**src/rtl/fetch_unit.sv**
```systemverilog
// Fetch front end: PC generation, single-outstanding imem request/valid handshake,
// prefetch FIFO feeding the F/D buffer. Define FETCH_RESET_VECTOR_EN to boot from {M[0], M[1]}.
module fetch_unit #(
  parameter int          DEPTH    = 2,
  parameter logic [31:0] RESET_PC = 32'h0000_0000
) (
  input  logic        clk,
  input  logic        rst_n,
  input  logic        stall,
  input  logic        branch_taken,
  input  logic [31:0] branch_target,
  output logic        imem_req,
  output logic [31:0] imem_addr,
  input  logic        imem_valid,
  input  logic [15:0] imem_data,
  output logic [15:0] instruction_out,
  output logic [31:0] PC_out,
  output logic        out_valid
);

  localparam int          AW   = $clog2(DEPTH);
  localparam logic [AW:0] FULL = (AW+1)'(DEPTH);

`ifdef FETCH_RESET_VECTOR_EN
  typedef enum logic [2:0] {IDLE, WAIT, DROP, VEC_HI, VEC_HI_W, VEC_LO, VEC_LO_W} state_t;
  localparam state_t START = VEC_HI;
`else
  typedef enum logic [1:0] {IDLE, WAIT, DROP} state_t;
  localparam state_t START = IDLE;
`endif

  state_t        state;
  logic [31:0]   fetch_pc;
  logic [15:0]   fifo_instr [DEPTH];
  logic [31:0]   fifo_pc    [DEPTH];
  logic [AW-1:0] rd_ptr;
  logic [AW-1:0] wr_ptr;
  logic [AW:0]   count;
  logic          redirect;
  logic          push;
  logic          pop;

`ifdef FETCH_RESET_VECTOR_EN
  logic [15:0] vec_hi;
  // Redirects are meaningless until the boot vector has been loaded.
  assign redirect = branch_taken && (state inside {IDLE, WAIT, DROP});
`else
  assign redirect = branch_taken;
`endif

  // Handshake: imem_req is a one-cycle strobe accepted on the edge that raised it;
  // exactly one imem_valid pulse answers each request, and it is never back-pressured.
  assign push = (state == WAIT) && imem_valid && !redirect;
  assign pop  = (count != '0) && !stall && !redirect;

  assign out_valid       = (count != '0);
  assign instruction_out = out_valid ? fifo_instr[rd_ptr] : 16'h0000;
  assign PC_out          = out_valid ? fifo_pc[rd_ptr] : 32'h0000_0000;

  always_ff @(posedge clk) begin
    if (push) begin
      fifo_instr[wr_ptr] <= imem_data;
      fifo_pc[wr_ptr]    <= imem_addr;
    end
  end

  always_ff @(posedge clk or negedge rst_n) begin
    if (!rst_n) begin
      rd_ptr <= '0;
      wr_ptr <= '0;
      count  <= '0;
    end else if (redirect) begin
      rd_ptr <= '0;
      wr_ptr <= '0;
      count  <= '0;
    end else begin
      if (push) wr_ptr <= wr_ptr + 1'b1;
      if (pop)  rd_ptr <= rd_ptr + 1'b1;
      case ({push, pop})
        2'b10:   count <= count + 1'b1;
        2'b01:   count <= count - 1'b1;
        default: count <= count;
      endcase
    end
  end

  always_ff @(posedge clk or negedge rst_n) begin
    if (!rst_n) begin
      state     <= START;
      fetch_pc  <= RESET_PC;
      imem_req  <= 1'b0;
      imem_addr <= 32'h0000_0000;
`ifdef FETCH_RESET_VECTOR_EN
      vec_hi    <= 16'h0000;
`endif
    end else begin
      imem_req <= 1'b0;
      case (state)
        // Nothing is outstanding in IDLE, so count alone decides whether a word fits.
        IDLE: if (!redirect && count < FULL) begin
          imem_req  <= 1'b1;
          imem_addr <= fetch_pc;
          state     <= WAIT;
        end
        WAIT: begin
          if (redirect) begin
            state <= imem_valid ? IDLE : DROP;
          end else if (imem_valid) begin
            fetch_pc <= fetch_pc + 32'd1;
            state    <= IDLE;
          end
        end
        DROP: if (imem_valid) state <= IDLE;
`ifdef FETCH_RESET_VECTOR_EN
        VEC_HI: begin
          imem_req  <= 1'b1;
          imem_addr <= 32'h0000_0000;
          state     <= VEC_HI_W;
        end
        VEC_HI_W: if (imem_valid) begin
          vec_hi <= imem_data;
          state  <= VEC_LO;
        end
        VEC_LO: begin
          imem_req  <= 1'b1;
          imem_addr <= 32'h0000_0001;
          state     <= VEC_LO_W;
        end
        VEC_LO_W: if (imem_valid) begin
          fetch_pc <= {vec_hi, imem_data};
          state    <= IDLE;
        end
`endif
        default: state <= IDLE;
      endcase
      if (redirect) fetch_pc <= branch_target;
    end
  end

endmodule

```
**config.mk**
```make
export PLATFORM = ihp-sg13g2
export DESIGN_NAME = fetch_unit
export DESIGN_NICKNAME = d
export VERILOG_FILES = /design/src/rtl/fetch_unit.sv
export SDC_FILE = /design/constraint.sdc
export NUM_CORES = 1
export LEC_CHECK = 0
export ABC_AREA = 1
export BUFFER_PORTS_ARGS = -buffer_cell sg13g2_buf_1
export CAP_MARGIN = 20
export CORE_MARGIN = 20
export CORE_UTILIZATION = 55
export DETAILED_ROUTE_END_ITERATION = 8
export PLACE_DENSITY = 0.83
export SETUP_SLACK_MARGIN = 0.15
export SLEW_MARGIN = 10
export SYNTH_ARGS = -nofsm -noshare
export SYNTH_HDL_FRONTEND = slang
export SYNTH_SLANG_ARGS = --single-unit
```
**constraint.sdc**
```tcl
create_clock -name clk -period 3.6 [get_ports clk]
set_input_delay 1.08 -clock clk [delete_from_list [all_inputs] [get_ports clk]]
set_output_delay 1.08 -clock clk [all_outputs]
set_load 0.005 [all_outputs]
```
Yosys cells after proc, flatten, opt, wreduce, memory -nomap -nowiden. Memories as Yosys holds them, arrays and structs flattened. Cells that the tools add are included.

Add/subtract/negate cells: 5. Magnitude comparators: 1. Equal/unequal tests: 5. Muxes and demuxes: 20. Reductions and logical operators: 16.

Operators with widths (count): $mux 32 (4); $add 32x1->32 const B (1); $mux 16 (1); $mux 2 (5); $reduce_bool 2->1 (5); $mux 1 (8); $pmux 2 s3 (1); $logic_and 1x1->1 (5); $eq 2x1->1 const B (2); $eq 2x2->1 const B (2); $pmux 2 s2 (1); $reduce_and 2->1 (2); $reduce_bool 3->1 (1); $add 1x1->1 const B (2); $add 2x1->2 const B (1); $logic_not 1->1 (2); $logic_not 2->1 (1); $lt 2x2->1 const B (1); $ne 2x2->1 const B (1); $sub 2x1->2 const B (1).

Register bits: 71. RAM bits: 96. Input bits: 53. Output and inout bits: 82. Logic and storage cells: 56. Memories: 2.

Memories: fifo_pc (words 2, bits a word 32, rd ports 1, clocked after memory_dff 0, write ports 1, line 35) `logic [31:0] fifo_pc [DEPTH];`; fifo_instr (words 2, bits a word 16, rd ports 1, clocked after memory_dff 0, write ports 1, line 34) `logic [15:0] fifo_instr [DEPTH];`.

Logic depth before layout (Yosys ltp). Gate-level depths: netlist of run 1.

Depth in word-level cells: 6. Mapped depth: 16. Depth with buffers taken out: 16.

Worst setup path after synthesis of run 1. Ideal clock, no wire load.

Kind: reg-to-reg. Start: register fetch_pc[1]. End: register fetch_pc[31]. Setup time: 0.119 ns. Arrival: 2.395 ns. Required time: 3.481 ns. Path slack: 1.086 ns. Cell stages (with the launch flop): 17. Buffers on the path: 0. Period minus slack after synthesis: 2.514 ns. Cell sequence: dfrbpq_1 nand2_2 nor3_2 nand4_1 nor3_2 nand4_1 nor3_2 nand4_1 nor3_2 nand4_1 nor3_2 nand3_1 nor3_2 nand2_2 nand2_1 nand3_1 nand2_1.

Word-level cells in the longest chain between the ends: 4.

RTL lines: start, declared (line 33) `logic [31:0] fetch_pc;`; start signal, assigned (line 109) `fetch_pc <= fetch_pc + 32'd1;`; start signal, assigned (line 136) `if (redirect) fetch_pc <= branch_target;`; $add 32x1->32 (line 109); $mux 32 (line 108) `end else if (imem_valid) begin`; $mux 32 (line 98) `case (state)`; $mux 32 (line 136).

Every way passes these cells. The select of a mux whose other input is x is not followed. A chain may end at the register's enable or synchronous reset.

Final worst setup path of run 1.
Start: register fetch_pc[1]. End: register fetch_pc[30].

The elaborated chain is that of the path after synthesis.

==> impl_metrics.env, run 1 <==
export IMPL_tritoncts="done"
export IMPL_antenna_found_initial=0
export IMPL_busiest_layer="Metal2"
export IMPL_cellPowerDensity_nw_per_um2=407
export IMPL_crit_required_ns=3.85
export IMPL_synth_compound_area_frac=0.189
export IMPL_yosysSeqAreaShare=0.587
export IMPL_die_h_um=199
export IMPL_ys_types=22
export IMPL_wl_per_cell_um=22.9
export IMPL_grt_pass1_wl_mm=42.8
export IMPL_synth_top_cell_area_share=0.587
export IMPL_first_iter_violations=273
export IMPL_synthSimpleGateAreaFrac=0.128
export IMPL_drv_fanout=1
export IMPL_tap_cells=0
export IMPL_synth_comb_area_leader="compound AO/OA/AOI/OAI gates"
export IMPL_utilization=0.706
export IMPL_rsz0062_at_grt="no"
export IMPL_leakagePower_nw=570
export IMPL_clock_latency_ns=0.37
export IMPL_critPathKind="reg2reg"
export IMPL_yosysWarnings=1
export IMPL_die_w_um=199
export IMPL_io_buffers=134
export IMPL_fin_nets=1248
export IMPL_skew_ns=0.00621
export IMPL_cp_arrival_ns=3.33
export IMPL_initial_core_util=0.566
export IMPL_crit_path_end_kind="flop"
export IMPL_hold_viol=0
export IMPL_antenna_cells=0
export IMPL_htree_levels=5
export IMPL_status="finished with violations"
export IMPL_fin_crit_ns=3.08
export IMPL_drcViolationCount=0
export IMPL_grt_use_metal4=0
export IMPL_grt_pass1_vias=6751
export IMPL_setup_violations=0
export IMPL_finalSetupTns_ns=0
export IMPL_max_freq_ghz=0.324
export IMPL_drv_slew=0
export IMPL_cts_buffers=49
export IMPL_core_um2=24600
export IMPL_path_clk_slew_ns=0.03
export IMPL_gr_total_overflow=0
export IMPL_holdBufCountCts=0
export IMPL_yosysTopAreaCell="dfrbpq_1"
export IMPL_synth_avg_cell_area_um2=15.8
export IMPL_dp_hpwl_mm=21.0
export IMPL_metal2_usage=0.234
export IMPL_violations="max-fanout violations"
export IMPL_firstDrtPassIters=4
export IMPL_grt_use_metal3=0.149
export IMPL_syn2layout_area_growth_pct=24.7
export IMPL_ant_nets=0
export IMPL_grt_usage=0.0934
export IMPL_crit_top_cell="nor3_2"
export IMPL_min_path_type="reg2reg"
export IMPL_nFillCells=1097
export IMPL_cts_resized=0
export IMPL_worst_slew_pin_slew_ns=0.301
export IMPL_cap_violations=0
export IMPL_slowest_delay_ns=0.31
export IMPL_multi_input_area_um2=4610
export IMPL_io_pins=135
export IMPL_place_gp_congestion=0.526
export IMPL_synth_xor_area_frac=0.0125
export IMPL_startpoint_type="flop"
export IMPL_netlist_area_um2=13900
export IMPL_netlist_top_cells_area="dfrbpq_1 (59%), o21ai_1 (13%), nand2_1 (8.4%)"
export IMPL_synth_cells=881
export IMPL_slowest_stage="nand4_1"
export IMPL_post_route_period_util=0.856
export IMPL_rows=41
export IMPL_synthMuxAreaShare=0.00130
export IMPL_wl_mm=27.4
export IMPL_cts_setup_buffers=0
export IMPL_irDropWorstVdd_mv=9.52
export IMPL_cts_root_buffer="buf_8"
export IMPL_critical_path_max_fanout=5
export IMPL_die_area_um2=39700
export IMPL_crit_chain="nand2_2, nor3_2, nand4_1, nor3_2, nand4_1, nor3_2, nand4_1, nor3_2, nand4_1, nor3_2, nand3_1, nor3_2, nand2b_1, nand3_1, nand2_1"
export IMPL_grt_max_degree=17
export IMPL_drive_above_1_share=0.0492
export IMPL_via_per_inst=5.51
export IMPL_clkSinkCount=167
export IMPL_seq_area_um2=8180
export IMPL_cts_buffer_depth=3
export IMPL_via_count=6610
export IMPL_ys_ff_latch=167
export IMPL_relSlewSlack=0.880
## flip-flops by register name (all words and copies together) (netlist names)
signal	cells
fifo_pc	64
fetch_pc	32
fifo_instr	32
imem_addr	32
count	2
state	2
imem_req	1
rd_ptr	1
wr_ptr	1
## path summary, 6_finish.rpt
kind,startpoint,endpoint,slack [ns],cells after the start
setup / recovery,fetch_pc[1],fetch_pc[30],0.52,15
min in group asynchronous,rst_n,imem_addr[9],0.93,1
setup reg to reg,fetch_pc[1],fetch_pc[30],0.52,15
max in group asynchronous,rst_n,fetch_pc[29],1.93,4
hold / removal,fifo_instr[0][0],fifo_instr[0][0],0.29,2
hold reg to reg,fifo_instr[0][0],fifo_instr[0][0],0.29,2
## cell usage after synthesis
cell type  count
o21ai_1      195
dfrbpq_1     167
nand2_1      162
inv_1        134
a21oi_1       60
buf_1         54
a22oi_1       29
nor2_1        22
nand3_1       19
xnor2_1       11
nor3_2         6
nand4_1        5
nand2b_1       4
nor3_1         3
and2_1         2
nand2_2        2
buf_4          1
mux2_1         1
nand3b_1       1
nor2_2         1
tiehi          1
xor2_1         1
## final cells by class
class,count,share of cell area
clock inverters,7,0.00219
inverters,134,0.0420
clock buffers,49,0.0866
tie cells,96,0.0401
repair buffers,223,0.0932
flip-flops and latches,167,0.471
multi-input cells,524,0.265
## logic make-up after synthesis
family                 Yosys count
flip-flops                     167
other                            1
buffers and inverters          189
AND/OR/NAND/NOR                227
multiplexers                     1
XOR/XNOR                        12
AO/OA/AOI/OAI                  284
## critical path: cells and delay by family (launching register included)
kind,cells,cell delay (ns)
and+or+nand+nor,15,2.75
DFF,1,0.21
## through the flow
step / std cells / instance area (µm²) / worst slack, ns / total power [mW] / hold WS, ns
2_1_floorplan: 976 / 14600 / 1.09 / 4.52 / 0.269
3_3_place_gp: 1144 / 15800 / 0.762 / 5.09 / 0.279
3_5_place_dp: 1144 / 15800 / 0.633 / 5.16 / 0.284
4_1_cts: 1200 / 17400 / 0.595 / 7.10 / 0.288
5_1_grt: 1200 / 17400 / 0.243 / 7.43 / 0.303
6_report: 1200 / 17400 / 0.518 / 7.07 / 0.288
## layout by cell type, fill, tap and decap left out, drive strengths merged
cell and n:
a21oi 60, a22oi 29, and2 2, buf 272
dfrbpq 167, inv 141, mux2 1, nand2 164
nand2b 4, nand3 19, nand3b 1, nand4 5
nor2 23, nor3 9, o21ai 195, tiehi 96
xnor2 11, xor2 1
## report_power, final
| part | total [mW] | internal, mW | switching, mW |
|---|---|---|---|
| logic | 1.38 | 0.512 | 0.872 |
| clock network | 1.93 | 1.32 | 0.604 |
| registers | 3.76 | 3.47 | 0.294 |
## per-layer routing
layer	routed length [µm]	up-vias
Metal2	14600	2952
Metal1	-	3541
Metal4	535	0
Metal3	12300	117
Metal5	0	-
(Power assumes the default switching activity.)
==> run 2: changes to the inputs <==
--- a/config.mk
+++ b/config.mk
@@ -5,12 +5,12 @@
 export SDC_FILE = /design/constraint.sdc
 export NUM_CORES = 1
 export LEC_CHECK = 0
-export ABC_AREA = 1
 export BUFFER_PORTS_ARGS = -buffer_cell sg13g2_buf_1
 export CAP_MARGIN = 20
 export CORE_MARGIN = 20
 export CORE_UTILIZATION = 55
 export DETAILED_ROUTE_END_ITERATION = 8
+export GPL_ROUTABILITY_DRIVEN = 0
 export PLACE_DENSITY = 0.83
 export SETUP_SLACK_MARGIN = 0.15
 export SLEW_MARGIN = 10
==> run 2 against run 1 <==
The flow still finishes with violations (max-fanout violations). Sequential share of layout area up 0.064 points. Sequential power down 10%. Largest power group unchanged. Synthesized cell count down 23%. Worst setup slack better by 0.37 ns. Routed wire length down 7.0%. Global-route usage down 0.73 points. Final cell count down 18%. Utilization down 0.52 points. Die area up 1.0%. Fmax up 14%. Critical path depth down 8. Critical endpoint is now instruction_out[4]. Count of clock-buffer cells in the layout unchanged.
==> impl_metrics.env, run 2 <==
export IMPL_status="finished with violations"
export IMPL_violations="max-fanout violations"
export IMPL_gr_total_overflow=0
export IMPL_synthTopCellsByCount="dfrbpq_1 (167), mux2_1 (130), nand2_1 (84)"
export IMPL_critPathKind="reg2out"
export IMPL_grt_pass1_vias=5799
export IMPL_ant_nets=0
export IMPL_dp_hpwl_mm=19.6
export IMPL_pwr_share_comb=0.097
export IMPL_tap_cells=0
export IMPL_cts_resized=0
export IMPL_rsz0062_at_grt="no"
export IMPL_drcViolationCount=0
export IMPL_dr_wl_metal3_mm=11.7
export IMPL_yosysTopAreaCell="dfrbpq_1"
export IMPL_finalSetupTns_ns=0
export IMPL_crit_required_ns=2.52
export IMPL_grt_pass1_wl_mm=39.1
export IMPL_max_freq_ghz=0.368
export IMPL_fin_nets=1028
export IMPL_power_share_clock=0.327
export IMPL_cts_root_buffer="buf_8"
export IMPL_final_cell_mix="buf_1 (198), dfrbpq_1 (167), mux2_1 (130)"
export IMPL_die_area_um2=40100
export IMPL_initial_core_util=0.569
export IMPL_path_clk_slew_ns=0.03
export IMPL_layout_cells_most_common="buf_1"
export IMPL_utilization=0.701
export IMPL_wl_per_cell_um=26.0
export IMPL_critical_path_max_fanout=8
export IMPL_min_path_type="reg2reg"
export IMPL_synth_top_cell_area_share=0.580
export IMPL_via_count=5420
export IMPL_synth_most_common_cell="dfrbpq_1"
export IMPL_dp_cells=924
export IMPL_holdBufCountCts=0
export IMPL_first_iter_violations=190
export IMPL_via_per_inst=5.53
export IMPL_pre_cts_slack_ns=0.943
export IMPL_worst_slew_pin_slew_ns=0.635
export IMPL_syn2layout_area_growth_pct=23.0
export IMPL_hold_viol=0
export IMPL_synth_ff_type="dfrbpq_1"
export IMPL_cts_buffers=49
export IMPL_netlist_top_cells_area="dfrbpq_1 (58%), mux2_1 (17%), nand2_1 (4.3%)"
export IMPL_post_route_period_util=0.754
export IMPL_drive_above_1_share=0.0622
export IMPL_cts_buffer_depth=3
export IMPL_clkSinkCount=167
export IMPL_reg2regPathDepth=8
export IMPL_die_w_um=200
export IMPL_seq_area_um2=8180
export IMPL_cp_arrival_ns=1.63
export IMPL_drv_fanout=1
export IMPL_p_int_mw=4.83
export IMPL_tritoncts="done"
export IMPL_hold_depth=1
export IMPL_fin_crit_ns=2.71
export IMPL_htree_levels=5
export IMPL_irDropWorstVdd_mv=2.54
export IMPL_nFillCells=1085
export IMPL_wl_metal4_um=325
export IMPL_cts_setup_buffers=0
export IMPL_top_register="fifo_pc"
export IMPL_yosysWarnings=1
export IMPL_grt_usage=0.0862
export IMPL_io_buffers=134
export IMPL_largest_reg_flops=64
export IMPL_yosysSeqAreaShare=0.580
export IMPL_ys_types=30
export IMPL_crit_path_end_kind="primary output"
export IMPL_reg2reg_slack_ns=1.87
export IMPL_cellPowerDensity_nw_per_um2=338
export IMPL_wirelength_metal2_mm=13.5
export IMPL_die_h_um=200
export IMPL_rows=41
export IMPL_netlist_area_um2=14100
export IMPL_firstDrtPassIters=4
export IMPL_grt_max_degree=17
export IMPL_core_um2=24800
export IMPL_clock_latency_ns=0.37
export IMPL_synth_avg_cell_area_um2=20.9
export IMPL_p_total_mw=5.86
export IMPL_synth_cells=675
export IMPL_skew_ns=0.00467
export IMPL_cap_violations=0
export IMPL_startpoint_type="flop"
export IMPL_wl_mm=25.5
export IMPL_p_sw_frac=0.176
export IMPL_multi_input_area_um2=5410
export IMPL_antenna_cells=0
export IMPL_relSlewSlack=0.747
export IMPL_fin_cells=980
export IMPL_antenna_found_initial=0
export IMPL_p_sw_mw=1.03
export IMPL_setup_violations=0
export IMPL_leakagePower_nw=585
export IMPL_ys_ff_latch=167
export IMPL_p_seq_frac=0.576
export IMPL_io_pins=135
export IMPL_drv_slew=0
export IMPL_setup_slack_ns=0.886
==> run 2: final cells by class <==
cell class,count,area share
clock buffer,49,0.0867
tie,96,0.0401
sequential,167,0.471
clock inverter,7,0.00220
inverter,5,0.00157
timing repair buffer,205,0.0865
multi-input combinational,451,0.312
==> run 2: metal layers <==
metal	vias to the layer above	global-route usage	share of wire
Metal5	-	0	0.00024
Metal4	2	0	0.013
Metal3	46	0.141	0.46
Metal2	2412	0.211	0.53
Metal1	2960	-	-
==> run 2: cell families after synthesis <==
family / synth area share
flip-flops: 0.580
AO/OA/AOI/OAI: 0.0540
XOR/XNOR: 0.0360
buffers and inverters: 0.0363
multiplexers: 0.167
other: 0.000514
AND/OR/NAND/NOR: 0.126
==> run 2: final timing paths <==
kind	from	endpoint
setup / recovery	rd_ptr	instruction_out[4]
hold / removal	state[1]	state[0]
setup reg to reg	state[0]	fetch_pc[24]
hold reg to reg	state[1]	state[0]
max in group asynchronous	rst_n	imem_addr[25]
min in group asynchronous	rst_n	imem_req
==> run 2: critical path, cell delays in order (launching register included) <==
cell and delay [ns]:
dfrbpq_1 0.28, buf_1 0.19, buf_1 0.19, buf_1 0.18
buf_1 0.17, nand2b_1 0.10, a21oi_1 0.06, buf_1 0.09
==> run 2: power by group through the flow <==
stage	Sequential [mW]	Clock, mW	Combinational (mW)
6_report	3.38	1.92	0.568
5_1_grt	3.42	2.01	0.638
4_1_cts	3.38	1.93	0.575
3_5_place_dp	3.40	0	0.566
3_3_place_gp	3.39	0	0.550
2_1_floorplan	3.32	0	0.409
==> run 2: per-stage QoR <==
step / area (µm²) / hold slack [ns]
6_report: 17400 / 0.302
2_1_floorplan: 14800 / 0.269
5_1_grt: 17400 / 0.309
4_1_cts: 17400 / 0.299
3_5_place_dp: 15800 / 0.300
3_3_place_gp: 15800 / 0.283
==> run 3: changes to the inputs <==
--- a/config.mk
+++ b/config.mk
@@ -8,10 +8,10 @@
 export BUFFER_PORTS_ARGS = -buffer_cell sg13g2_buf_1
 export CAP_MARGIN = 20
 export CORE_MARGIN = 20
-export CORE_UTILIZATION = 55
+export CORE_UTILIZATION = 51
 export DETAILED_ROUTE_END_ITERATION = 8
 export GPL_ROUTABILITY_DRIVEN = 0
-export PLACE_DENSITY = 0.83
+export PLACE_DENSITY = 0.81
 export SETUP_SLACK_MARGIN = 0.15
 export SLEW_MARGIN = 10
 export SYNTH_ARGS = -nofsm -noshare
==> constraint.sdc (replaced) <==
create_clock -name clk -period 2.4 [get_ports clk]
set_input_delay 0.72 -clock clk [delete_from_list [all_inputs] [get_ports clk]]
set_output_delay 0.72 -clock clk [all_outputs]
set_load 0.005 [all_outputs]
==> run 3 against run 2 <==
Count of clock-buffer cells in the layout is the same. Total power grew 50%. Non-clock buffer count grew 4. Clock skew is essentially flat. Flip-flop and latch count is the same. Clock power grew 50%. Combinational power grew 49%. Design area grew 0.27%. First-iteration DRC count shrank 12%. The flow still finishes with violations (max-fanout violations). Critical path type unchanged. Global-route usage shrank 0.52 points.
==> impl_metrics.env, run 3 (synthesized netlist as in run 2, its figures left out) <==
export IMPL_critPathKind="reg2out"
export IMPL_reg2reg_slack_ns=0.84
export IMPL_holdBufCountCts=0
export IMPL_cts_resized=0
export IMPL_final_cell_mix="buf_1 (194), dfrbpq_1 (167), mux2_1 (130)"
export IMPL_drv_fanout=1
export IMPL_crit_top_cell="buf_1"
export IMPL_htree_levels=5
export IMPL_cap_violations=0
export IMPL_startpoint_type="flop"
export IMPL_skew_ns=0.00423
export IMPL_finalSetupTns_ns=0
export IMPL_die_area_um2=42600
export IMPL_relSlewSlack=0.884
export IMPL_cts_buffers=49
export IMPL_nFillCells=1319
export IMPL_antenna_cells=0
export IMPL_seq_area_um2=8180
export IMPL_largest_reg_flops=64
export IMPL_grt_usage=0.0810
export IMPL_cp_arrival_ns=1.37
export IMPL_status="finished with violations"
export IMPL_clock_latency_ns=0.37
export IMPL_multi_input_area_um2=5410
export IMPL_min_path_type="reg2reg"
export IMPL_first_iter_violations=168
export IMPL_violations="max-fanout violations"
export IMPL_cts_root_buffer="buf_8"
export IMPL_drcViolationCount=0
export IMPL_rsz0062_at_grt="yes"
export IMPL_cellPowerDensity_nw_per_um2=506
export IMPL_crit_chain="buf_2, buf_1, buf_1, nand2_1, a21oi_1, buf_1"
export IMPL_rows=43
export IMPL_ant_nets=0
export IMPL_busiest_layer="Metal2"
export IMPL_worst_slew_pin_slew_ns=0.290
export IMPL_io_pins=135
export IMPL_crit_path_end_kind="primary output"
export IMPL_via_per_inst=5.48
export IMPL_antenna_found_initial=0
export IMPL_top_register="fifo_pc"
export IMPL_p_total_mw=8.81
export IMPL_tap_cells=0
export IMPL_grt_use_metal3=0.129
export IMPL_slowest_stage="dfrbpq_1"
export IMPL_cts_setup_buffers=0
export IMPL_layout_cells_most_common="buf_1"
export IMPL_setup_slack_ns=0.306
export IMPL_slowest_delay_ns=0.26
export IMPL_wl_per_cell_um=26.1
export IMPL_gr_total_overflow=0
export IMPL_drv_slew=0
export IMPL_metal2_usage=0.203
export IMPL_path_clk_slew_ns=0.03
export IMPL_drive_above_1_share=0.0711
export IMPL_cts_buffer_depth=3
export IMPL_die_w_um=206
export IMPL_leakagePower_nw=709
export IMPL_crit_required_ns=1.68
export IMPL_grt_pass1_vias=5781
export IMPL_max_freq_ghz=0.477
export IMPL_io_buffers=134
export IMPL_fin_nets=1032
export IMPL_firstDrtPassIters=4
export IMPL_tritoncts="done"
export IMPL_dp_hpwl_mm=19.6
export IMPL_grt_use_metal4=0
export IMPL_syn2layout_area_growth_pct=23.4
export IMPL_die_h_um=206
export IMPL_fin_crit_ns=2.09
export IMPL_grt_max_degree=17
export IMPL_pre_cts_slack_ns=0.321
export IMPL_critical_path_max_fanout=8
export IMPL_core_um2=27000
export IMPL_hold_viol=0
export IMPL_post_route_period_util=0.873
export IMPL_grt_pass1_wl_mm=39.2
export IMPL_via_count=5396
export IMPL_irDropWorstVdd_mv=5.55
export IMPL_initial_core_util=0.523
export IMPL_clkSinkCount=167
export IMPL_setup_violations=0
export IMPL_wl_mm=25.6
## run 3: cell types whose count changed in the layout (fill, tap and decap cells not counted)
cell and delta:
buf_1 -4, buf_2 +8, nor2_1 -1, nor2_2 +1
## run 3: per-stage QoR
step / util / instance area [µm²] / instances / hold slack, ns
after floorplan: - / 14800 / 770 / 0.269
after global placement: 0.587 / 15900 / 928 / 0.297
after detailed placement: 0.587 / 15900 / 928 / 0.310
after CTS: 0.644 / 17400 / 984 / 0.316
after global routing: 0.645 / 17400 / 984 / 0.324
final: 0.645 / 17400 / 984 / 0.316
## run 3: area by class of cell
cell class / count / share of cell area
clock buffers: 49 / 0.0864
clock inverters: 7 / 0.00219
inverters: 5 / 0.00156
multi-input cells: 451 / 0.311
flip-flops and latches: 167 / 0.470
tie cells: 96 / 0.0400
repair buffers: 209 / 0.0887
## run 3: metal layers
| metal | vias up | routed length [µm] |
|---|---|---|
| Metal3 | 61 | 11400 |
| Metal2 | 2371 | 14000 |
| Metal1 | 2964 | - |
| Metal5 | - | 0 |
| Metal4 | 0 | 309 |
## run 3: worst paths after layout
| path | from | to | cells past startpoint |
|---|---|---|---|
| hold reg to reg | fifo_instr[0][13] | fifo_instr[0][13] | 1 |
| min in group asynchronous | rst_n | imem_addr[21] | 1 |
| setup reg to reg | fetch_pc[6] | fetch_pc[29] | 6 |
| hold / removal | fifo_instr[0][13] | fifo_instr[0][13] | 1 |
| max in group asynchronous | rst_n | imem_addr[10] | 4 |
| setup / recovery | rd_ptr | PC_out[21] | 6 |
## run 3: critical path: cells and delay by family (launching register included)
kind / cells / cell delay [ns]
buf+inv: 4 / 0.59
flops: 1 / 0.26
simple gates: 1 / 0.08
compound gates: 1 / 0.08
## run 3: report_power, final
part | internal [mW] | switching (mW) | total [mW]
Sequential | 4.74 | 0.330 | 5.07
Combinational | 0.517 | 0.331 | 0.847
Clock | 1.98 | 0.900 | 2.88
